Note: the PDK is modified. The flow below ran on ASAP7 with modified .lib files, in which the cells' delays, pin capacitances and power were randomly rescaled. The results are therefore not those of the original ASAP7. The other PDK files (.lef, .gds, wire RC) are unchanged.

### src/rtl/disp_scan_mux.sv
// Multi-slot hex display scanner driving a time-multiplexed seven-segment bus.
// Optional auto paging through valid slots: define DISP_SCAN_AUTO_PAGE_EN.
module disp_scan_mux #(
  parameter int unsigned VAL_W     = 16,
  parameter int unsigned NUM_SLOTS = 8,
  parameter int unsigned SCAN_DIV  = 16,
  parameter int unsigned PAGE_DIV  = 4,
  localparam int unsigned SLOT_W   = (NUM_SLOTS > 1) ? $clog2(NUM_SLOTS) : 1,
  localparam int unsigned ND       = 2 * (VAL_W / 4)
) (
  input  logic              clock,
  input  logic              reset,
  input  logic              wr_en,
  input  logic [SLOT_W-1:0] wr_slot,
  input  logic              wr_half,
  input  logic [VAL_W-1:0]  wr_data,
  input  logic              clr,
  input  logic [SLOT_W-1:0] view_slot,
  output logic [7:0]        seg,
  output logic [ND-1:0]     seg_sel,
  output logic              frame_done,
  output logic [SLOT_W-1:0] cur_slot
);

  localparam int unsigned DPH   = VAL_W / 4;
  localparam int unsigned DIV_W = $clog2(SCAN_DIV);
  localparam int unsigned DIG_W = $clog2(ND);
  localparam logic [SLOT_W:0] SLOTS_L = (SLOT_W + 1)'(NUM_SLOTS);

  if ((VAL_W % 4) != 0 || VAL_W < 4 || NUM_SLOTS < 1 || SCAN_DIV < 2 || PAGE_DIV < 1)
  begin : g_bad_params
    $error("disp_scan_mux: illegal parameter combination");
  end

  logic [DIV_W-1:0]             div_q, div_d;
  logic [DIG_W-1:0]             dig_q, dig_d;
  logic [SLOT_W-1:0]            cur_slot_q, cur_slot_d;
  logic [7:0]                   seg_q, seg_d;
  logic [ND-1:0]                seg_sel_q, seg_sel_d;
  logic                         frame_done_q, frame_done_d;
  logic [NUM_SLOTS-1:0][1:0]    valid_q;
  logic [VAL_W-1:0]             data_q [NUM_SLOTS][2];
  logic                         wr_ok;

  function automatic logic [6:0] hex7(input logic [3:0] n);
    logic [6:0] p;
    unique case (n)
      4'h0: p = 7'h3F;  4'h1: p = 7'h06;  4'h2: p = 7'h5B;  4'h3: p = 7'h4F;
      4'h4: p = 7'h66;  4'h5: p = 7'h6D;  4'h6: p = 7'h7D;  4'h7: p = 7'h07;
      4'h8: p = 7'h7F;  4'h9: p = 7'h6F;  4'hA: p = 7'h77;  4'hB: p = 7'h7C;
      4'hC: p = 7'h39;  4'hD: p = 7'h5E;  4'hE: p = 7'h79;  4'hF: p = 7'h71;
    endcase
    return p;
  endfunction

  assign wr_ok = ({1'b0, wr_slot} < SLOTS_L);

  always_comb begin
    div_d = div_q;
    dig_d = dig_q;
    if (div_q == DIV_W'(SCAN_DIV - 1)) begin
      div_d = '0;
      dig_d = (dig_q == DIG_W'(ND - 1)) ? '0 : dig_q + 1'b1;
    end else begin
      div_d = div_q + 1'b1;
    end
    frame_done_d = (div_d == DIV_W'(SCAN_DIV - 1)) && (dig_d == DIG_W'(ND - 1));
  end

`ifdef DISP_SCAN_AUTO_PAGE_EN
  localparam int unsigned PAGE_W = (PAGE_DIV > 1) ? $clog2(PAGE_DIV) : 1;
  logic [PAGE_W-1:0] page_q, page_d;

  // Round-robin search for the next slot with any valid half; falls back to the current slot.
  always_comb begin
    logic              found;
    logic [SLOT_W-1:0] cand;
    found      = 1'b0;
    cand       = '0;
    page_d     = page_q;
    cur_slot_d = cur_slot_q;
    if (frame_done_q) begin
      if (page_q == PAGE_W'(PAGE_DIV - 1)) begin
        page_d = '0;
        for (int unsigned i = 1; i <= NUM_SLOTS; i++) begin
          cand = SLOT_W'((32'(cur_slot_q) + i) % NUM_SLOTS);
          if (!found && |valid_q[cand]) begin
            cur_slot_d = cand;
            found      = 1'b1;
          end
        end
      end else begin
        page_d = page_q + 1'b1;
      end
    end
  end

  always_ff @(posedge clock) begin
    if (reset) page_q <= '0;
    else       page_q <= page_d;
  end
`else
  assign cur_slot_d = frame_done_q ? view_slot : cur_slot_q;
`endif

  // Outputs are built from next-state counters so they line up with the divider phase.
  always_comb begin
    logic             half, slot_ok, vis;
    logic [DIG_W-1:0] sub;
    logic [VAL_W-1:0] word;
    int               shamt;
    half      = (dig_d >= DIG_W'(DPH));
    sub       = half ? dig_d - DIG_W'(DPH) : dig_d;
    slot_ok   = ({1'b0, cur_slot_d} < SLOTS_L);
    word      = '0;
    vis       = 1'b0;
    if (slot_ok) begin
      word = data_q[cur_slot_d][half];
      vis  = valid_q[cur_slot_d][half];
    end
    shamt     = 4 * (int'(DPH) - 1 - int'(sub));
    word      = word >> shamt;
    seg_d     = '0;
    seg_sel_d = '0;
    if (div_d != '0) begin
      seg_sel_d = ND'(1) << dig_d;
      if (vis) seg_d = {1'b0, hex7(word[3:0])};
    end
  end

  always_ff @(posedge clock) begin
    if (reset) begin
      div_q        <= '0;
      dig_q        <= '0;
      cur_slot_q   <= '0;
      seg_q        <= '0;
      seg_sel_q    <= '0;
      frame_done_q <= 1'b0;
      valid_q      <= '0;
    end else begin
      div_q        <= div_d;
      dig_q        <= dig_d;
      cur_slot_q   <= cur_slot_d;
      seg_q        <= seg_d;
      seg_sel_q    <= seg_sel_d;
      frame_done_q <= frame_done_d;
      if (clr) begin
        valid_q <= '0;
      end else if (wr_en && wr_ok) begin
        valid_q[wr_slot][wr_half] <= 1'b1;
      end
    end
  end

  // Stored values survive reset; only the valid flags are cleared.
  always_ff @(posedge clock) begin
    if (!reset && wr_en && wr_ok) data_q[wr_slot][wr_half] <= wr_data;
  end

  assign seg        = seg_q;
  assign seg_sel    = seg_sel_q;
  assign frame_done = frame_done_q;
  assign cur_slot   = cur_slot_q;

endmodule

### config.mk
export PLATFORM = asap7
export DESIGN_NAME = disp_scan_mux
export DESIGN_NICKNAME = d
export VERILOG_FILES = /design/src/rtl/disp_scan_mux.sv
export SDC_FILE = /design/constraint.sdc
export NUM_CORES = 1
export LEC_CHECK = 0
export ABC_AREA = 1
export BUFFER_PORTS_ARGS = -buffer_cell BUFx2_ASAP7_75t_R
export CAP_MARGIN = 10
export CORE_MARGIN = 0.75
export CORE_UTILIZATION = 25
export CORNER = TC
export CTS_CLUSTER_SIZE = 24
export DETAILED_ROUTE_END_ITERATION = 8
export MAX_ROUTING_LAYER = M5
export PLACE_DENSITY_LB_ADDON = 0.2
export SLEW_MARGIN = 25
export SYNTH_ARGS = -nofsm -noshare
export SYNTH_HDL_FRONTEND = slang
export SYNTH_SLANG_ARGS = --single-unit
export TC_NLDM_LIB_FILES = /design/modified/asap7sc7p5t_AO_RVT_TT_nldm_211120.lib /design/modified/asap7sc7p5t_INVBUF_RVT_TT_nldm_220122.lib /design/modified/asap7sc7p5t_OA_RVT_TT_nldm_211120.lib /design/modified/asap7sc7p5t_SIMPLE_RVT_TT_nldm_211120.lib /design/modified/asap7sc7p5t_SEQ_RVT_TT_nldm_220123.lib
### constraint.sdc
# times in ps, capacitances in fF
create_clock -name clock -period 640 [get_ports clock]
set_input_delay 128 -clock clock [delete_from_list [all_inputs] [get_ports clock]]
set_output_delay 128 -clock clock [all_outputs]
set_load 5 [all_outputs]
### asap7_excerpts/config.mk
# Some lines of asap7/config.mk
# The design's config.mk overrides what is set with ?=.
export DONT_USE_CELLS          = *x1p*_ASAP7* *xp*_ASAP7*
export DONT_USE_CELLS          += SDF* ICG*
export IO_PLACER_H             ?= M4
export IO_PLACER_V             ?= M5
export MIN_ROUTING_LAYER       ?= M2
export MIN_CLK_ROUTING_LAYER   ?= M4
export MAX_ROUTING_LAYER       ?= M7
### asap7_excerpts/tech.lef
# Some lines of asap7/lef/asap7_tech_1x_201209.lef
LAYER M2
  TYPE ROUTING ;
  DIRECTION HORIZONTAL ;
  WIDTH 0.018 ;
  PITCH 0.045 0.036 ;
END M2
LAYER M3
  TYPE ROUTING ;
  DIRECTION VERTICAL ;
  PITCH 0.036 ;
  WIDTH 0.018 ;
END M3
LAYER M4
  TYPE ROUTING ;
  DIRECTION HORIZONTAL ;
  PITCH 0.048 ;
  WIDTH 0.024 ;
END M4
LAYER M5
  TYPE ROUTING ;
  DIRECTION VERTICAL ;
  PITCH 0.048 ;
  WIDTH 0.024 ;
END M5
LAYER M6
  TYPE ROUTING ;
  DIRECTION HORIZONTAL ;
  PITCH 0.064 ;
  WIDTH 0.032 ;
END M6
LAYER M7
  TYPE ROUTING ;
  DIRECTION VERTICAL ;
  PITCH 0.064 ;
  WIDTH 0.032 ;
  TYPE ROUTING ;
  DIRECTION VERTICAL ;
END M7
# Some lines of asap7/lef/asap7sc7p5t_28_R_1x_220121a.lef
SITE asap7sc7p5t
  CLASS CORE ;
  SIZE 0.054 BY 0.270 ;
END asap7sc7p5t
### asap7_excerpts/setRC.tcl
# Some lines of asap7/setRC.tcl
# Resistance in kohm and capacitance in fF, per um of wire. Final timing uses extracted values instead.
set_layer_rc -layer M2 -resistance 4.62311E-02 -capacitance 1.84542E-01
set_layer_rc -layer M3 -resistance 3.63251E-02 -capacitance 1.53955E-01
set_layer_rc -layer M4 -resistance 2.03083E-02 -capacitance 1.89434E-01
set_layer_rc -layer M5 -resistance 1.93005E-02 -capacitance 1.71593E-01
set_layer_rc -layer M6 -resistance 1.18619E-02 -capacitance 1.76146E-01
set_layer_rc -layer M7 -resistance 1.25311E-02 -capacitance 1.47030E-01
set_wire_rc -signal -resistance 3.23151E-02 -capacitance 1.73323E-01
set_wire_rc -clock -resistance 5.13971E-02 -capacitance 1.44549E-01
### asap7_excerpts/modified/cells.lib
/* modified .lib: these are not the original PDK's values */
/* Excerpt of the modified library that the flow read. Cells: for some kinds of gate, the type with
   the most total area after synthesis of the first run. It also covers part of the worst setup path
   after layout of the first run. Delay tables are given for some arcs of that path, cut to the rows
   and columns near its slews and loads. Of an arc's conditions, only those that set its delay on
   the path are kept. Further tables are examples, with their first few index points only. Units and
   nominal conditions, the same in each file, are given once. Everything else is left out. */
/* /design/modified/asap7sc7p5t_AO_RVT_TT_nldm_211120.lib (modified) */
library (asap7sc7p5t_AO_RVT_TT_nldm_211120) {
  delay_model : table_lookup;
  capacitive_load_unit (1,ff);
  leakage_power_unit : "1pW";
  time_unit : "1ps";
  voltage_unit : "1V";
  input_threshold_pct_fall : 50;
  input_threshold_pct_rise : 50;
  nom_voltage : 0.7;
  output_threshold_pct_fall : 50;
  output_threshold_pct_rise : 50;
  slew_lower_threshold_pct_fall : 10;
  slew_lower_threshold_pct_rise : 10;
  slew_upper_threshold_pct_fall : 90;
  slew_upper_threshold_pct_rise : 90;
  lu_table_template (delay_template_7x7_x1) {
    variable_1 : input_net_transition;
    variable_2 : total_output_net_capacitance;
  }
  power_lut_template (power_template_7x7_x1) {
    variable_1 : input_transition_time;
    variable_2 : total_output_net_capacitance;
  }
  cell (AOI211x1_ASAP7_75t_R) {
    area : 0.17496;
    pin (Y) {
      direction : output;
      function : "(!A1 * !B * !C) + (!A2 * !B * !C)";
      timing () {
        related_pin : "A1";
        timing_sense : negative_unate;
        timing_type : combinational;
        cell_fall (delay_template_7x7_x1) {
          index_1 ("40, 80, 160");
          index_2 ("0.72, 1.44");
          values ( \
            "29.3737, 35.6665", \
            "37.7159, 45.4264", \
            "50.1904, 59.7959" \
          );
        }
      }
    }
    pin (A1) {
      direction : input;
      capacitance : 0.788498;
    }
    pin (A2) {
      direction : input;
      capacitance : 0.868856;
    }
    pin (B) {
      direction : input;
      capacitance : 0.845445;
    }
    pin (C) {
      direction : input;
      capacitance : 0.925622;
    }
  }
  cell (AOI21x1_ASAP7_75t_R) {
    area : 0.11664;
    leakage_power () {
      value : 86.3321;
    }
    pin (Y) {
      direction : output;
      function : "(!A1 * !B) + (!A2 * !B)";
      internal_power () {
        related_pin : "B";
        when : "(!A1 * !A2)";
        rise_power (power_template_7x7_x1) {
          index_1 ("5, 10");
          index_2 ("0.36, 0.72, 1.44");
          values ( \
            "0.395705, 0.401862, 0.409375", \
            "0.386743, 0.394401, 0.401329" \
          );
        }
      }
    }
    pin (A1) {
      direction : input;
      capacitance : 1.06802;
    }
    pin (A2) {
      direction : input;
      capacitance : 0.924757;
    }
    pin (B) {
      direction : input;
      capacitance : 1.089;
    }
  }
}
/* /design/modified/asap7sc7p5t_INVBUF_RVT_TT_nldm_220122.lib (modified) */
library (asap7sc7p5t_INVBUF_RVT_TT_nldm_211120) {
  lu_table_template (delay_template_7x7_x1) {
    variable_1 : input_net_transition;
    variable_2 : total_output_net_capacitance;
  }
  cell (BUFx2_ASAP7_75t_R) {
    area : 0.0729;
    leakage_power () {
      value : 83.2199;
    }
    pin (Y) {
      direction : output;
      function : "A";
    }
    pin (A) {
      direction : input;
      capacitance : 0.560993;
    }
  }
  cell (BUFx6f_ASAP7_75t_R) {
    area : 0.1458;
    pin (Y) {
      direction : output;
      function : "A";
      timing () {
        related_pin : "A";
        timing_sense : positive_unate;
        timing_type : combinational;
        cell_fall (delay_template_7x7_x1) {
          index_1 ("20, 40");
          index_2 ("5.76, 11.52, 23.04");
          values ( \
            "30.9921, 35.9656, 44.8169", \
            "39.075, 44.2213, 53.1452" \
          );
        }
      }
    }
    pin (A) {
      direction : input;
      capacitance : 1.26301;
    }
  }
  cell (INVx1_ASAP7_75t_R) {
    area : 0.04374;
    leakage_power () {
      value : 23.0215;
    }
    pin (Y) {
      direction : output;
      function : "!A";
      timing () {
        related_pin : "A";
        timing_sense : negative_unate;
        timing_type : combinational;
        cell_rise (delay_template_7x7_x1) {
          index_1 ("5, 10");
          index_2 ("0.72, 1.44");
          values ( \
            "9.9463, 14.1714", \
            "12.5271, 16.7269" \
          );
        }
      }
    }
    pin (A) {
      direction : input;
      capacitance : 0.483544;
    }
  }
}
/* /design/modified/asap7sc7p5t_OA_RVT_TT_nldm_211120.lib (modified) */
library (asap7sc7p5t_OA_RVT_TT_nldm_211120) {
  lu_table_template (delay_template_7x7_x1) {
    variable_1 : input_net_transition;
    variable_2 : total_output_net_capacitance;
  }
  cell (OAI21x1_ASAP7_75t_R) {
    area : 0.11664;
    leakage_power () {
      value : 65.84;
    }
    pin (Y) {
      direction : output;
      function : "(!A1 * !A2) + (!B)";
      timing () {
        related_pin : "B";
        timing_sense : negative_unate;
        timing_type : combinational;
        when : "(!A1 * A2)";
        cell_rise (delay_template_7x7_x1) {
          index_1 ("5, 10, 20");
          index_2 ("0.72, 1.44, 2.88");
          values ( \
            "8.00182, 10.039, 14.0866", \
            "10.3394, 12.5465, 16.512", \
            "13.6821, 16.696, 21.6081" \
          );
        }
      }
    }
    pin (A1) {
      direction : input;
      capacitance : 1.17914;
    }
    pin (A2) {
      direction : input;
      capacitance : 1.00965;
    }
    pin (B) {
      direction : input;
      capacitance : 1.32573;
    }
  }
}
/* /design/modified/asap7sc7p5t_SIMPLE_RVT_TT_nldm_211120.lib (modified) */
library (asap7sc7p5t_SIMPLE_RVT_TT_nldm_211120) {
  lu_table_template (delay_template_7x7_x1) {
    variable_1 : input_net_transition;
    variable_2 : total_output_net_capacitance;
  }
  power_lut_template (power_template_7x7_x1) {
    variable_1 : input_transition_time;
    variable_2 : total_output_net_capacitance;
  }
  cell (AND3x1_ASAP7_75t_R) {
    area : 0.08748;
    leakage_power () {
      value : 48.3648;
    }
    pin (Y) {
      direction : output;
      function : "(A * B * C)";
      timing () {
        related_pin : "A";
        timing_sense : positive_unate;
        timing_type : combinational;
        cell_rise (delay_template_7x7_x1) {
          index_1 ("5, 10");
          index_2 ("0.72, 1.44");
          values ( \
            "41.397, 48.5458", \
            "43.8461, 51.0842" \
          );
        }
      }
    }
    pin (A) {
      direction : input;
      capacitance : 0.619243;
    }
    pin (B) {
      direction : input;
      capacitance : 0.580666;
    }
    pin (C) {
      direction : input;
      capacitance : 0.579904;
    }
  }
  cell (NAND2x1_ASAP7_75t_R) {
    area : 0.08748;
    leakage_power () {
      value : 76.6378;
    }
    pin (Y) {
      direction : output;
      function : "(!A) + (!B)";
    }
    pin (A) {
      direction : input;
      capacitance : 0.92087;
    }
    pin (B) {
      direction : input;
      capacitance : 0.921008;
    }
  }
  cell (NAND2x2_ASAP7_75t_R) {
    area : 0.1458;
    pin (Y) {
      direction : output;
      function : "(!A) + (!B)";
      timing () {
        related_pin : "A";
        timing_sense : negative_unate;
        timing_type : combinational;
        cell_rise (delay_template_7x7_x1) {
          index_1 ("5, 10, 20");
          index_2 ("1.44, 2.88, 5.76");
          values ( \
            "18.4513, 23.8859, 34.1165", \
            "21.4827, 26.8432, 37.3931", \
            "28.0065, 33.4551, 43.9193" \
          );
        }
      }
    }
    pin (A) {
      direction : input;
      capacitance : 1.78751;
    }
    pin (B) {
      direction : input;
      capacitance : 1.89675;
    }
  }
  cell (NOR2x1_ASAP7_75t_R) {
    area : 0.08748;
    leakage_power () {
      value : 41.0314;
    }
    pin (Y) {
      direction : output;
      function : "(!A * !B)";
      timing () {
        related_pin : "B";
        timing_sense : negative_unate;
        timing_type : combinational;
        cell_rise (delay_template_7x7_x1) {
          index_1 ("20, 40, 80, 160");
          index_2 ("0.72, 1.44, 2.88");
          values ( \
            "21.7319, 28.0106, 38.2727", \
            "27.7458, 36.1326, 49.3133", \
            "35.2235, 46.6537, 64.2524", \
            "44.7212, 59.9703, 83.9199" \
          );
        }
      }
      internal_power () {
        related_pin : "B";
        rise_power (power_template_7x7_x1) {
          index_1 ("5, 10, 20");
          index_2 ("0.72, 1.44, 2.88");
          values ( \
            "0.275978, 0.281387, 0.285273", \
            "0.267228, 0.275551, 0.27786", \
            "0.261221, 0.265655, 0.270583" \
          );
        }
      }
    }
    pin (A) {
      direction : input;
      capacitance : 0.781061;
    }
    pin (B) {
      direction : input;
      capacitance : 0.7934;
    }
  }
  cell (NOR2x2_ASAP7_75t_R) {
    area : 0.1458;
    pin (Y) {
      direction : output;
      function : "(!A * !B)";
      timing () {
        related_pin : "A";
        timing_sense : negative_unate;
        timing_type : combinational;
        cell_rise (delay_template_7x7_x1) {
          index_1 ("40, 80");
          index_2 ("2.88, 5.76");
          values ( \
            "36.0783, 48.1362", \
            "45.5435, 60.6298" \
          );
        }
      }
    }
    pin (A) {
      direction : input;
      capacitance : 1.50602;
    }
    pin (B) {
      direction : input;
      capacitance : 1.59965;
    }
  }
  cell (OR2x2_ASAP7_75t_R) {
    area : 0.08748;
    leakage_power () {
      value : 82.6023;
    }
    pin (Y) {
      direction : output;
      function : "(A) + (B)";
      timing () {
        related_pin : "A";
        timing_sense : positive_unate;
        timing_type : combinational;
        cell_rise (delay_template_7x7_x1) {
          index_1 ("5, 10, 20");
          index_2 ("1.44, 2.88");
          values ( \
            "23.9233, 28.2856", \
            "26.2044, 30.5873", \
            "30.5585, 34.8847" \
          );
        }
      }
    }
    pin (A) {
      direction : input;
      capacitance : 0.461112;
    }
    pin (B) {
      direction : input;
      capacitance : 0.473895;
    }
  }
  cell (TIELOx1_ASAP7_75t_R) {
    area : 0.04374;
    leakage_power () {
      value : 1.50659;
    }
    pin (L) {
      direction : output;
      function : "0";
    }
  }
  cell (XOR2x2_ASAP7_75t_R) {
    area : 0.16038;
    leakage_power () {
      value : 191.436;
    }
    pin (Y) {
      direction : output;
      function : "(A * !B) + (!A * B)";
      timing () {
        related_pin : "A";
        timing_sense : positive_unate;
        timing_type : combinational;
        when : "!B";
        cell_rise (delay_template_7x7_x1) {
          index_1 ("5, 10, 20");
          index_2 ("1.44, 2.88, 5.76");
          values ( \
            "28.8926, 33.7927, 42.1906", \
            "30.4057, 35.3024, 43.7002", \
            "33.2112, 38.0851, 46.4535" \
          );
        }
      }
    }
    pin (A) {
      direction : input;
      capacitance : 0.837962;
    }
    pin (B) {
      direction : input;
      capacitance : 0.884548;
    }
  }
}
/* /design/modified/asap7sc7p5t_SEQ_RVT_TT_nldm_220123.lib (modified) */
library (asap7sc7p5t_SEQ_RVT_TT_nldm_220123) {
  lu_table_template (delay_template_7x7) {
    variable_1 : input_net_transition;
    variable_2 : total_output_net_capacitance;
  }
  power_lut_template (passive_power_template_7x1) {
    variable_1 : input_transition_time;
  }
  cell (DFFHQNx1_ASAP7_75t_R) {
    area : 0.2916;
    leakage_power () {
      value : 151.626;
    }
    pin (QN) {
      direction : output;
      function : "IQN";
      timing () {
        related_pin : "CLK";
        timing_sense : non_unate;
        timing_type : rising_edge;
        cell_fall (delay_template_7x7) {
          index_1 ("10, 20, 40");
          index_2 ("0.72, 1.44, 2.88, 5.76");
          values ( \
            "56.091, 62.3161, 72.2129, 87.0007", \
            "59.984, 66.2109, 76.1056, 90.8971", \
            "66.6927, 72.91, 82.8027, 97.5967" \
          );
        }
      }
    }
    pin (CLK) {
      direction : input;
      capacitance : 0.52221;
      internal_power () {
        when : "(!D * !QN)";
        fall_power (passive_power_template_7x1) {
          index_1 ("5, 10, 20");
          values ( \
            "0.895186, 0.889832, 0.880629" \
          );
        }
      }
    }
    pin (D) {
      direction : input;
      capacitance : 0.614704;
    }
    ff (IQN,IQNN) {
      clocked_on : "CLK";
      next_state : "!D";
    }
  }
}
Results with the modified .lib:
Yosys cells after proc, flatten, opt, wreduce, memory -nomap -nowiden --
Memories as Yosys holds them, arrays and structs flattened. A register that Yosys moved wholly into a read port is not among the register bits. Index checks and enable logic that the tools add are counted.
Word-level totals: bits in registers 36, RAM bits 256, bits in read-only memories 112, input bits 27, output and inout bits 20, logic and storage cells 71, memories kept 2
Operators by class: add/subtract/negate cells 4, $lt $le $gt $ge 10, equality and inequality tests 4, shifts and indexed selects 2, multiplexer cells 20, bitwise gates (word level) 5, reductions and logical operators 10
Memory list:
- data_q | depth 8, bits a word 32, rd ports 1, clocked after Yosys merged registers in 0, wr ports 1, line 42 | logic [VAL_W-1:0] data_q [NUM_SLOTS][2];
- (name not given) | depth 16, bits a word 7, rd ports 1, clocked after Yosys merged registers in 1, wr ports 0, line 47 | unique case (n)
Operator list (number):
- 16-bit 2-to-1 mux | 4
- 32-bit 2-to-1 mux | 1
- 16-bit by 32-bit >> shifter with 4-bit output | 1
- 16-bit demux with 1-bit select | 1
- 16-bit bitwise OR | 1
- 3-bit 2-to-1 mux | 4
- 4-bit equality test, second input constant | 2
- 3-bit by 4-bit less-than comparator with 1-bit output, second input constant | 2
- 1-bit by 3-bit left shift with 8-bit output, first input constant | 1
- 2-bit binary-select mux with 3-bit select | 1
- 2-bit demux with 3-bit select | 1
- 3-bit equality test, second input constant | 2
- 1-bit logical AND | 5
- 4-bit by 1-bit adder with 4-bit output, second input constant | 1
- 2-bit greater-or-equal comparator, second input constant | 2
- 1-bit by 2-bit less-than comparator with 1-bit output, second input constant | 2
- 1-bit 2-to-1 mux | 4
- 2-bit 2-to-1 mux | 2
- 4-bit 2-to-1 mux | 1
- 1-bit inverter with 2-bit output | 2
- 4-bit nonzero test | 1
- 2-bit OR reduction | 2
- 2-bit by 3-bit subtractor with 4-bit output, first input constant | 1
- 3-bit by 1-bit adder with 3-bit output, second input constant | 1
- other kinds (9) | 10

Logic depth before layout (Yosys ltp) --
Gate-level depths: netlist of the first run.
word-level depth 9, mapped depth 16, gate-level depth less buffers 14

Worst setup path before layout of the first run --
OpenSTA, ideal clock, no wires.
path type input -> register, start point input port view_slot[0], end point register seg_q[0] (netlist: seg[0]), library setup time 23.1 ps, arrival 598.2 ps, path slack 18.7 ps, stages 15, path buffers 3, cell sequence OR2x2 > BUFx6f > NAND2x2 > BUFx6f > BUFx6f > OAI21x1 > AOI21x1 > OAI21x1 > AOI21x1 > NOR2x2 > NAND2x2 > NOR2x2 > AOI21x1 > NAND2x1 > AOI21x1
Between the ends: longest elaborated chain between the ends 7, elaborated cells between the ends (all ways) 12
Ends and longest elaborated chain:
- start: declaration | line 18 | input logic [SLOT_W-1:0] view_slot,
- 3-bit 2-to-1 mux (*) | line 103 | assign cur_slot_d = frame_done_q ? view_slot : cur_slot_q;
- parallel branches: the longest is 6 deep, another holds memory 8 x 32 bit
- end: declaration | line 38 | logic [7:0] seg_q, seg_d;
Mark *: on every way between the ends. The select of a mux whose other input is x is not followed. A chain may end at the register's enable or synchronous reset.

Worst setup path in the final report of the first run --
start point register frame_done_q (netlist: frame_done), end point register seg_q[3] (netlist: seg[3])
Between the ends: longest elaborated chain between the ends 7, elaborated cells between the ends (all ways) 12
Ends and longest elaborated chain:
- start: declaration | line 40 | logic frame_done_q, frame_done_d;
- start signal: assignment | line 146 | frame_done_q <= frame_done_d;
- 3-bit 2-to-1 mux (*) | line 103
- parallel branches: the longest is 6 deep, another holds memory 8 x 32 bit
Marks and branches as above.

Cells and area after synthesis of the first run, for the excerpt's cell types --
Cells by type:
- DFFHQNx1 | number 298, area 86.897 sq um
- AOI21x1 | number 372, area 43.390 sq um
- NOR2x1 | number 254, area 22.220 sq um
- OAI21x1 | number 180, area 20.995 sq um
- BUFx2 | number 146, area 10.643 sq um
- INVx1 | number 119, area 5.205 sq um
- NAND2x1 | number 45, area 3.937 sq um
- AND3x1 | number 30, area 2.624 sq um
- NAND2x2 | number 10, area 1.458 sq um
- BUFx6f | number 8, area 1.166 sq um
- OR2x2 | number 12, area 1.050 sq um
- NOR2x2 | number 7, area 1.021 sq um
- XOR2x2 | number 2, area 0.321 sq um
- AOI211x1 | number 1, area 0.175 sq um
- TIELOx1 | number 1, area 0.044 sq um
- other types (14) | number 433, area 39.191 sq um
- all cells | number 1918, area 240.337 sq um

Worst setup path after layout of the first run, arc by arc --
With extracted wires. A load is pins plus wire; the timer also models wire resistance, so a delay can differ from the table's value at that load.
Start of the path: path type register -> register, launch clock arrival 124.6 ps
Arc by arc:
- DFFHQNx1 | arc CLK -> QN, edge in and out rise -> fall, input wire delay 0.0 ps, input transition 21.3 ps, fanout 2, load capacitance 2.31 fF, cell delay 72.5 ps
- BUFx6f | arc A -> Y, edge in and out fall -> fall, input wire delay 0.2 ps, input transition 37.8 ps, fanout 8, load capacitance 11.41 fF, cell delay 41.2 ps
- NAND2x2 | arc B -> Y, edge in and out fall -> rise, input wire delay 4.7 ps, input transition 29.9 ps, fanout 3, load capacitance 5.22 fF, cell delay 44.9 ps
- NAND2x2 | arc B -> Y, edge in and out rise -> fall, input wire delay 0.2 ps, input transition 68.3 ps, fanout 3, load capacitance 5.11 fF, cell delay 47.0 ps
- BUFx24 | arc A -> Y, edge in and out fall -> fall, input wire delay 0.3 ps, input transition 59.2 ps, fanout 18, load capacitance 22.05 fF, cell delay 58.1 ps
- BUFx3 | arc A -> Y, edge in and out fall -> fall, input wire delay 4.2 ps, input transition 29.0 ps, fanout 1, load capacitance 1.41 fF, cell delay 32.7 ps
- OAI21x1 | arc B -> Y, edge in and out fall -> rise, input wire delay 0.1 ps, input transition 11.2 ps, fanout 1, load capacitance 1.09 fF, cell delay 11.9 ps
- AOI21x1 | arc A1 -> Y, edge in and out rise -> fall, input wire delay 0.1 ps, input transition 32.1 ps, fanout 1, load capacitance 1.34 fF, cell delay 23.0 ps
- OAI21x1 | arc A1 -> Y, edge in and out fall -> rise, input wire delay 0.1 ps, input transition 34.6 ps, fanout 1, load capacitance 2.56 fF, cell delay 36.6 ps
- AOI21x1 | arc A1 -> Y, edge in and out rise -> fall, input wire delay 0.6 ps, input transition 46.3 ps, fanout 2, load capacitance 2.98 fF, cell delay 35.4 ps
- NOR2x2 | arc A -> Y, edge in and out fall -> rise, input wire delay 0.8 ps, input transition 51.8 ps, fanout 2, load capacitance 3.27 fF, cell delay 40.4 ps
- NAND2x2 | arc A -> Y, edge in and out rise -> fall, input wire delay 0.6 ps, input transition 52.8 ps, fanout 2, load capacitance 2.42 fF, cell delay 29.3 ps
- BUFx3 | arc A -> Y, edge in and out fall -> fall, input wire delay 0.1 ps, input transition 35.1 ps, fanout 2, load capacitance 2.80 fF, cell delay 38.0 ps
- NAND2x2 | arc A -> Y, edge in and out fall -> rise, input wire delay 0.4 ps, input transition 15.8 ps, fanout 4, load capacitance 3.75 fF, cell delay 33.7 ps
- AOI211x1 | arc A1 -> Y, edge in and out rise -> fall, input wire delay 0.4 ps, input transition 49.9 ps, fanout 1, load capacitance 0.86 fF, cell delay 32.7 ps
- NOR2x1 | arc B -> Y, edge in and out fall -> rise, input wire delay 0.1 ps, input transition 41.5 ps, fanout 1, load capacitance 0.88 fF, cell delay 29.9 ps
End of the path: arrival 744.8 ps, required time 743.3 ps, path slack -1.5 ps

Results with the modified .lib:
==> flow_summary.json, run 1 <==
{
  "finalCriticalPeriod_ps": 641,
  "clk_latency_ps": 130,
  "synth_top_area_frac": 0.362,
  "clkPwrFrac": 0.246,
  "crit_required_ps": 743,
  "wl_m4_microns": 288,
  "clockRootBuffer": "BUFx8",
  "ys_seq_area_frac": 0.362,
  "drc": 0,
  "syn_area_sq_um": 240,
  "violations": "negative setup slack",
  "fin_area_sq_um": 269,
  "ys_ff_latch": 298,
  "htree_num_levels": 1,
  "clockBufferDepth": 3,
  "seqPwrFrac": 0.543,
  "status": "finished, violations left",
  "syn2layout_area_growth_pct": 12.1,
  "holdPathEnd": "data_q[6][20]",
  "critPathKind": "register to register",
  "wl_m2_microns": 2990,
  "cp_data_arrival_time_ps": 745,
  "rows": 114,
  "slew_headroom": 0.350,
  "drive_gt1_frac": 0.189,
  "clock-sinks": 298,
  "netlist_instances": 1918,
  "num_antenna_cells": 0,
  "fin_crit_sh": 1.00,
  "core-area_sq_um": 954,
  "regToRegSetupSlack_ps": -1,
  "drt_wl_total_microns": 6480,
  "netSwitchingFraction": 0.214,
  "whs_path_depth": 2,
  "grt_max_degree": 81,
  "dp_hpwl_microns": 4200,
  "yosys.cell_types.count": 29,
  "final-hold-violation-count": 0,
  "placed_cell_area_sq_um": 255,
  "synth.net_count": 1945,
  "min_path_type": "primary input to register",
  "multi_input_area_sq_um": 134,
  "ant_nets": 0,
  "layout_commonest_cell": "AOI21x1",
  "grt_pass1_wl_microns": 9260,
  "nNetsFinal": 2016,
  "peakVddDrop_uv": 2650,
  "cts_tree": "built",
  "hold_buffers": 0,
  "n_fill_cell": 4231,
  "final_cell_mix": "AOI21x1, AO21x1, DFFHQNx1",
  "power.total_uw": 2270,
  "die-area_sq_um": 1060,
  "path_max_fanout": 18,
  "first_pass_iters": 5,
  "worst_pin_slew_ps": 208,
  "synth_area_leaders": "DFFHQNx1, AOI21x1, AO21x1",
  "start_util": 0.252,
  "power_density_nw_per_um2": 8430,
  "finalSetupViolations": 1,
  "p_sw_uw": 485,
  "fin_ws_ps": -1.49,
  "hp-start": "wr_data[4]",
  "r2r-start": "frame_done",
  "drt_iter0_drc": 232,
  "numCtsBuffers": 19,
  "gr-total-overflow": 0,
  "worstReg2RegEnd": "seg[3]",
  "startpoint": "frame_done",
  "globalplace.congestion": 0.636,
  "reg2regPathDepth": 15,
  "io_buffers": 45,
  "grt_pass1_vias": 14900,
  "startpoint_type": "register",
  "yosys.area.top_type": "DFFHQNx1",
  "num_vias": 16800,
  "io_pins": 47,
  "hold_ws_ps": 47.8,
  "die_height_microns": 32.5,
  "end_kind": "register",
  "cap_viol_max_count": 0,
  "grt_use_total": 0.0912,
  "finalClockSkew_ps": 15.1,
  "syn_avg_cell_area_sq_um": 0.125,
  "grt_setup_unrepaired": "true",
  "wl_per_cell_microns": 2.83,
  "die_w_microns": 32.5,
  "register_area_sq_um": 86.9,
  "internal-power_uw": 1790,
  "m3_length_microns": 3100,
  "slew_violations": 0,
  "path_clk_slew_ps": 21,
  "p_leak_uw": 0.163,
  "max_freq_ghz": 1.56,
  "via_per_inst": 7.35,
  "pwr-share-comb": 0.211,
  "ys_warn_count": 1
}
## worst max-delay path: stages, from the launching register on
cell,delay [ps]
DFFHQNx1,73
BUFx6f,41
NAND2x2,45
NAND2x2,47
BUFx24,58
BUFx3,33
OAI21x1,12
AOI21x1,23
OAI21x1,37
AOI21x1,35
NOR2x2,40
NAND2x2,29
BUFx3,38
NAND2x2,34
AOI211x1,33
NOR2x1,30
## Yosys cell counts, drive strengths merged
master and count:
AOI21 372, AO21 316, DFFHQN 298, NOR2 261, OAI21 180, BUF 172
INV 128, OA21 71, NAND2 55, AND3 30, AND2 13, OR2 12
OR3 2, XOR2 2, AND5 1, AOI211 1, AOI22 1, OA22 1
TIELO 1, XNOR2 1
## layout make-up
class / instances / area share
clock inverters: 10 / 0.00271
multi-input cells: 1319 / 0.498
flip-flops and latches: 298 / 0.323
tie cells: 1 / 0.000162
repair buffers: 222 / 0.102
inverters: 128 / 0.0218
clock buffers: 22 / 0.0223
well taps: 286 / 0.0310
## flip-flops by register name, indices dropped and copies added, names as in the netlist
signal      cells
data_q        256
valid_q        16
seg_sel         8
seg             7
div_q           4
cur_slot        3
dig_q           3
frame_done      1
## worst max path at each step
stage | endpoint | depth (start not counted)
after floorplan | seg[0] | 15
after global placement | seg[3] | 15
after detailed placement | seg[3] | 15
after CTS | seg[3] | 16
after global routing | seg[3] | 16
final | seg[3] | 15
## kinds of logic after synthesis
kind of cell    count (synthesis)  share of synthesized area
simple gates                  374                      0.140
flops                         298                      0.362
xor+xnor                        3                    0.00200
buf+inv                       300                     0.0809
other cells                     1                   0.000182
compound gates                942                      0.415
## power groups by stage
stage	clock network, uW	registers, uW	logic [uW]
detailed placement	0	1270	474
global route	584	1240	501
CTS	568	1230	477
finish	559	1230	479
floorplan	0	1260	434
global placement	0	1270	471
## through the flow
step	instances	worst slack [ps]	util	setup TNS, ps
floorplan	1918	18.7	-	0
global placement	2205	-32.4	0.267	-147
detailed placement	2205	-34.9	0.267	-169
CTS	2244	6.24	0.276	0
global route	2286	-24.4	0.282	-96.2
finish	2286	-1.49	0.282	-1.49
## repair_timing
item / 4_1_cts / 5_1_grt
setup buffers: 5 / 34
cloned: 2 / 8
setup endpoints to repair: 2 / 7
gates resized for setup: 3 / 13
pin swaps: 3 / 16
## metal layers
layer	vias to the layer above	track usage	part of all wire
M1	6583	-	-
M2	9633	0.178	0.46
M3	524	0.142	0.48
M4	66	0.0105	0.044
M5	0	0.00897	0.015
M6	0	-	0
M7	-	-	0
(Power assumes the default switching activity.)
==> run 2: changes to the inputs <==
Settings changed: PLACE_DENSITY set to 0.46, PLACE_DENSITY_LB_ADDON 0.2 to unset.
Results with the modified .lib:
==> flow_summary.json, run 2 (same netlist as run 1, synthesis figures left out) <==
{
  "io_buffers": 45,
  "start_util": 0.252,
  "num_vias": 16800,
  "hp-start": "wr_data[7]",
  "via_per_inst": 7.30,
  "m3_length_microns": 2950,
  "gr-total-overflow": 0,
  "io_pins": 47,
  "finalCriticalPeriod_ps": 628,
  "r2r-start": "frame_done",
  "drt_iter0_drc": 226,
  "status": "completed",
  "largest_reg_flops": 256,
  "clockBufferDepth": 3,
  "slew_headroom": 0.382,
  "first_pass_iters": 4,
  "critPathMaxStageDelay_ps": 65,
  "drive_gt1_frac": 0.200,
  "grt_pass1_wl_microns": 9000,
  "rows": 114,
  "path_max_fanout": 40,
  "power_density_nw_per_um2": 8520,
  "wl_m2_microns": 2800,
  "numCtsBuffers": 19,
  "nNetsFinal": 2033,
  "path_clk_slew_ps": 22,
  "die_w_microns": 32.5,
  "regToRegSetupSlack_ps": 12,
  "hold_buffers": 0,
  "syn2layout_area_growth_pct": 12.1,
  "clockRootBuffer": "BUFx8",
  "finalSetupViolations": 0,
  "drt_wl_total_microns": 6160,
  "critPathKind": "register to register",
  "dp_hpwl_microns": 4230,
  "highest_layer": "M5",
  "final_util": 0.282,
  "globalplace.congestion": 0.588,
  "grt_max_degree": 81,
  "final-hold-violation-count": 0,
  "reg2regPathDepth": 14,
  "holdPathEnd": "data_q[4][23]",
  "drc": 0,
  "whs_path_depth": 2,
  "cts_tree": "built",
  "p_leak_uw": 0.161,
  "startpoint_type": "register",
  "wl_m4_microns": 321,
  "instances_no_fill": 2305,
  "clk_latency_ps": 132,
  "fin_setup_tns_ps": 0,
  "min_path_type": "primary input to register",
  "peakVddDrop_uv": 2610,
  "layout_commonest_cell": "AOI21x1",
  "die_height_microns": 32.5,
  "cap_viol_max_count": 0,
  "slew_violations": 0,
  "finalClockSkew_ps": 15.4,
  "hold_ws_ps": 67.7,
  "cp_data_arrival_time_ps": 737,
  "wl_per_cell_microns": 2.67,
  "top_register": "data_q",
  "placedCellCount": 2237,
  "num_antenna_cells": 0,
  "fin_crit_sh": 0.981,
  "crit_chain": "BUFx6f > NAND2x2 > BUFx24 > AOI21x1 > OAI21x1 > AOI21x1 > OAI21x1 > AOI21x1 > NOR2x2 > NAND2x2 > BUFx3 > NAND2x2 > AOI211x1 > NOR2x1",
  "final_cell_mix": "AOI21x1, AO21x1, DFFHQNx1",
  "max_freq_ghz": 1.59,
  "startpoint": "frame_done",
  "crit_required_ps": 750,
  "htree_num_levels": 1,
  "worst_pin_slew_ps": 198,
  "grt_pass1_vias": 14800,
  "cp_slowest_cell": "DFFHQNx1",
  "clock-sinks": 298,
  "ant_nets": 0,
  "grt_setup_unrepaired": "true",
  "worstReg2RegEnd": "seg[3]",
  "core-area_sq_um": 954,
  "end_kind": "register",
  "grt_use_total": 0.0879,
  "die-area_sq_um": 1060
}
[run 2: changes by cell type in the layout (fill, tap and decap cells not counted), moves of 3 or more]
cell and delta:
BUFx6f +3, INVx5 +3, INVx1 -3, BUFx24 -5
BUFx4f +3, INVx3 -3, BUFx16f -5, BUFx3 +21
[run 2: what timing repair did]
action | CTS | global route
pin swaps | 3 | 21
setup endpoints to repair | 1 | 7
gates cloned | 1 | 3
gates resized for setup | 2 | 28
endpoints found under the hold margin | 0 | 0
setup buffers | 2 | 28
[run 2: worst max-delay path, delay by kind of cell, from the launching register on]
kind            cells  cell delay (ps)
simple gates        5              182
buf+inv             3              131
compound gates      6              186
flops               1               65
[run 2: through the flow]
step,setup slack (ps),total power [uW],area (sq um)
2_1_floorplan,18.7,1690,240
3_3_place_gp,-31.5,1740,256
3_5_place_dp,-33.2,1750,256
4_1_cts,1.05,2300,264
5_1_grt,-7.05,2350,269
6_report,12.4,2300,269
[run 2: worst max path at each step]
stage	endpoint	slack [ps]	cells after the start
4_1_cts	seg[3]	1	14
3_5_place_dp	seg[5]	-33	15
3_3_place_gp	seg[5]	-31	15
2_1_floorplan	seg[0]	19	15
5_1_grt	seg[3]	-7	16
6_report	seg[3]	12	14
[run 2: final cells by class]
cell class / count / area, sq um
sequential: 298 / 86.9
timing repair buffer: 239 / 26.4
clock buffer: 24 / 6.24
fill: 4244 / 685
tap: 286 / 8.34
tie: 1 / 0.0437
multi-input combinational: 1319 / 134
clock inverter: 10 / 1.28
inverter: 128 / 5.86
[run 2: where the power goes]
group | switching (uW) | internal, uW
Combinational | 180 | 300
Clock | 225 | 357
Sequential | 93.1 | 1140
Total | 498 | 1800
[run 2: layer usage]
metal | GRT usage | vias to the layer above
M6 | - | 0
M2 | 0.175 | 9534
M5 | 0.00852 | 0
M1 | - | 6619
M4 | 0.00925 | 58
M3 | 0.134 | 604
M7 | - | -
==> run 3: changes to the inputs <==
Settings changed: ABC_AREA 1 to unset.
Results with the modified .lib:
==> flow_summary.json, run 3 <==
{
  "drt_wl_total_microns": 5460,
  "num_antenna_cells": 0,
  "synth-compound-area-share": 0.278,
  "max_freq_ghz": 1.44,
  "clock-sinks": 298,
  "ys_seq_area_frac": 0.420,
  "n_fill_cell": 3542,
  "placed_cell_area_sq_um": 220,
  "yosys.area.top_type": "DFFHQNx1",
  "yosys.cell_types.count": 39,
  "grt_use_total": 0.0897,
  "gr-total-overflow": 0,
  "slew_headroom": 0.462,
  "synth.net_count": 1595,
  "cap_viol_max_count": 0,
  "hold_buffers": 0,
  "synth_top_area_frac": 0.420,
  "startpoint": "frame_done",
  "synthArstFlopShare": 0,
  "layout_commonest_cell": "DFFHQNx1",
  "drt_iter0_drc": 428,
  "die_height_microns": 30.3,
  "finalSetupViolations": 7,
  "worst_pin_slew_ps": 172,
  "num_vias": 14700,
  "crit_required_ps": 757,
  "r2r-start": "frame_done",
  "synth_common_cells": "DFFHQNx1, OA21x2, NAND2x1",
  "wl_per_cell_microns": 2.83,
  "dp_hpwl_microns": 3650,
  "p_leak_uw": 0.137,
  "synth_comb_area_leader": "compound AO/OA/AOI/OAI gates",
  "path_max_fanout": 8,
  "syn_avg_cell_area_sq_um": 0.132,
  "yosys_most_used_dff": "DFFHQNx1",
  "syn_area_sq_um": 207,
  "die-area_sq_um": 915,
  "netlist_instances": 1568,
  "end_kind": "register",
  "htree_num_levels": 1,
  "finalClockSkew_ps": 11.1,
  "status": "finished, violations left",
  "final-hold-violation-count": 0,
  "start_util": 0.251,
  "clockBufferDepth": 3,
  "core-area_sq_um": 822,
  "peakVddDrop_uv": 2540,
  "fin_area_sq_um": 232,
  "synth_area_leaders": "DFFHQNx1, OA21x2, NAND2x1",
  "violations": "negative setup slack",
  "ant_nets": 0,
  "synth_most_common_cell": "DFFHQNx1",
  "slew_violations": 0,
  "startpoint_type": "register",
  "final_cell_mix": "DFFHQNx1, OA21x2, NAND2x1",
  "grt_setup_unrepaired": "true",
  "clockRootBuffer": "BUFx8",
  "syn2layout_area_growth_pct": 12.0,
  "grt_pass1_vias": 12800,
  "min_path_type": "primary input to register",
  "grt_max_degree": 35,
  "via_per_inst": 7.63,
  "instances_no_fill": 1926,
  "io_pins": 47,
  "yosys.area_share.adder": 0.000635,
  "rows": 106,
  "top_register": "data_q",
  "path_clk_slew_ps": 23,
  "nNetsFinal": 1676,
  "first_pass_iters": 4,
  "ys_warn_count": 1,
  "power_density_nw_per_um2": 9330,
  "dp_slack_ps": -88.5,
  "io_buffers": 45,
  "largest_reg_flops": 256,
  "globalplace.congestion": 0.625,
  "placedCellCount": 1872,
  "die_w_microns": 30.3,
  "ys_ff_latch": 298,
  "cp_data_arrival_time_ps": 811,
  "numCtsBuffers": 18,
  "fin_ws_ps": -54.0,
  "drive_gt1_frac": 0.330,
  "fin_crit_sh": 1.08,
  "synth-xor-area-share": 0.00233,
  "synthSimpleGateAreaFrac": 0.230,
  "hp-start": "wr_half",
  "grt_pass1_wl_microns": 7900,
  "clk_latency_ps": 125,
  "finalCriticalPeriod_ps": 694,
  "drc": 0,
  "cts_tree": "built",
  "critPathKind": "register to register"
}
==> run 3: cell count changes in the layout (fill, tap and decap cells not counted), moves of 51 or more <==
cell	previous run	this run
OR3x1	2	60
AO21x1	316	125
NAND2x1	42	171
OAI21x1	180	40
NOR2x1	251	116
AND3x1	30	116
INVx1	121	70
AOI21x1	372	48
OA21x2	71	200
==> run 3: area by class of cell <==
| class | instances | area (sq um) | area share |
|---|---|---|---|
| clock buffers | 22 | 6.01 | 0.0259 |
| clock inverters | 9 | 0.554 | 0.00239 |
| inverters | 70 | 3.16 | 0.0137 |
| multi-input cells | 1057 | 106 | 0.459 |
| flip-flops and latches | 298 | 86.9 | 0.375 |
| well taps | 266 | 7.76 | 0.0335 |
| tie cells | 1 | 0.0437 | 0.000189 |
| repair buffers | 203 | 20.9 | 0.0903 |
==> run 3: cell families after synthesis <==
kind of cell,count (synthesis)
buf+inv,213
flops,298
simple gates,531
xor+xnor,3
compound gates,521
fa+ha+maj,1
other cells,1
==> run 3: critical path, stage by stage (launching register included) <==
cell      delay (ps)
DFFHQNx1          85
INVx4             39
AND2x4            75
OR4x2             83
OA33x2            68
OA221x2           45
AO22x1            39
OR4x2             80
AND2x2            61
OR4x1             49
OA211x2           54
==> run 3: power by group <==
part | leakage (uW) | switching [uW] | internal [uW] | total (uW)
logic | 0.0870 | 127 | 294 | 421
registers | 0.0442 | 73.8 | 1110 | 1190
clock network | 0.00591 | 211 | 341 | 552
total | 0.137 | 412 | 1750 | 2160
==> run 3: path summary, 6_finish.rpt <==
path / end / slack (ps) / depth (start not counted)
min reg2reg: valid_q[12] / 67 / 1
min: valid_q[4] / 48 / 3
max: seg[3] / -54 / 10
max reg2reg: seg[3] / -54 / 10
==> run 3: stage by stage <==
| step | utilization | hold WS [ps] | setup TNS, ps | power (uW) |
|---|---|---|---|---|
| floorplan | - | 64.3 | -6.08 | 1600 |
| global placement | 0.268 | 67.1 | -552 | 1640 |
| detailed placement | 0.268 | 67.9 | -557 | 1640 |
| CTS | 0.279 | 42.2 | -244 | 2170 |
| global route | 0.282 | 44.7 | -371 | 2210 |
| finish | 0.282 | 48.4 | -298 | 2160 |
==> run 3: what timing repair did <==
| action | in CTS | in global routing |
|---|---|---|
| pin swaps | 11 | 14 |
| setup buffers | 14 | 3 |
| gates resized for setup | 29 | 24 |
| hold endpoints to repair | 0 | 0 |
| setup endpoints to repair | 7 | 7 |
| gates cloned | 2 | 2 |
==> run 3: layer usage <==
layer / up-vias / global-route usage / wire (microns)
M5: 0 / 0.00726 / 75
M7: - / - / 0
M1: 5624 / - / -
M3: 547 / 0.133 / 2510
M2: 8459 / 0.180 / 2530
M4: 65 / 0.0150 / 347
M6: 0 / - / 0
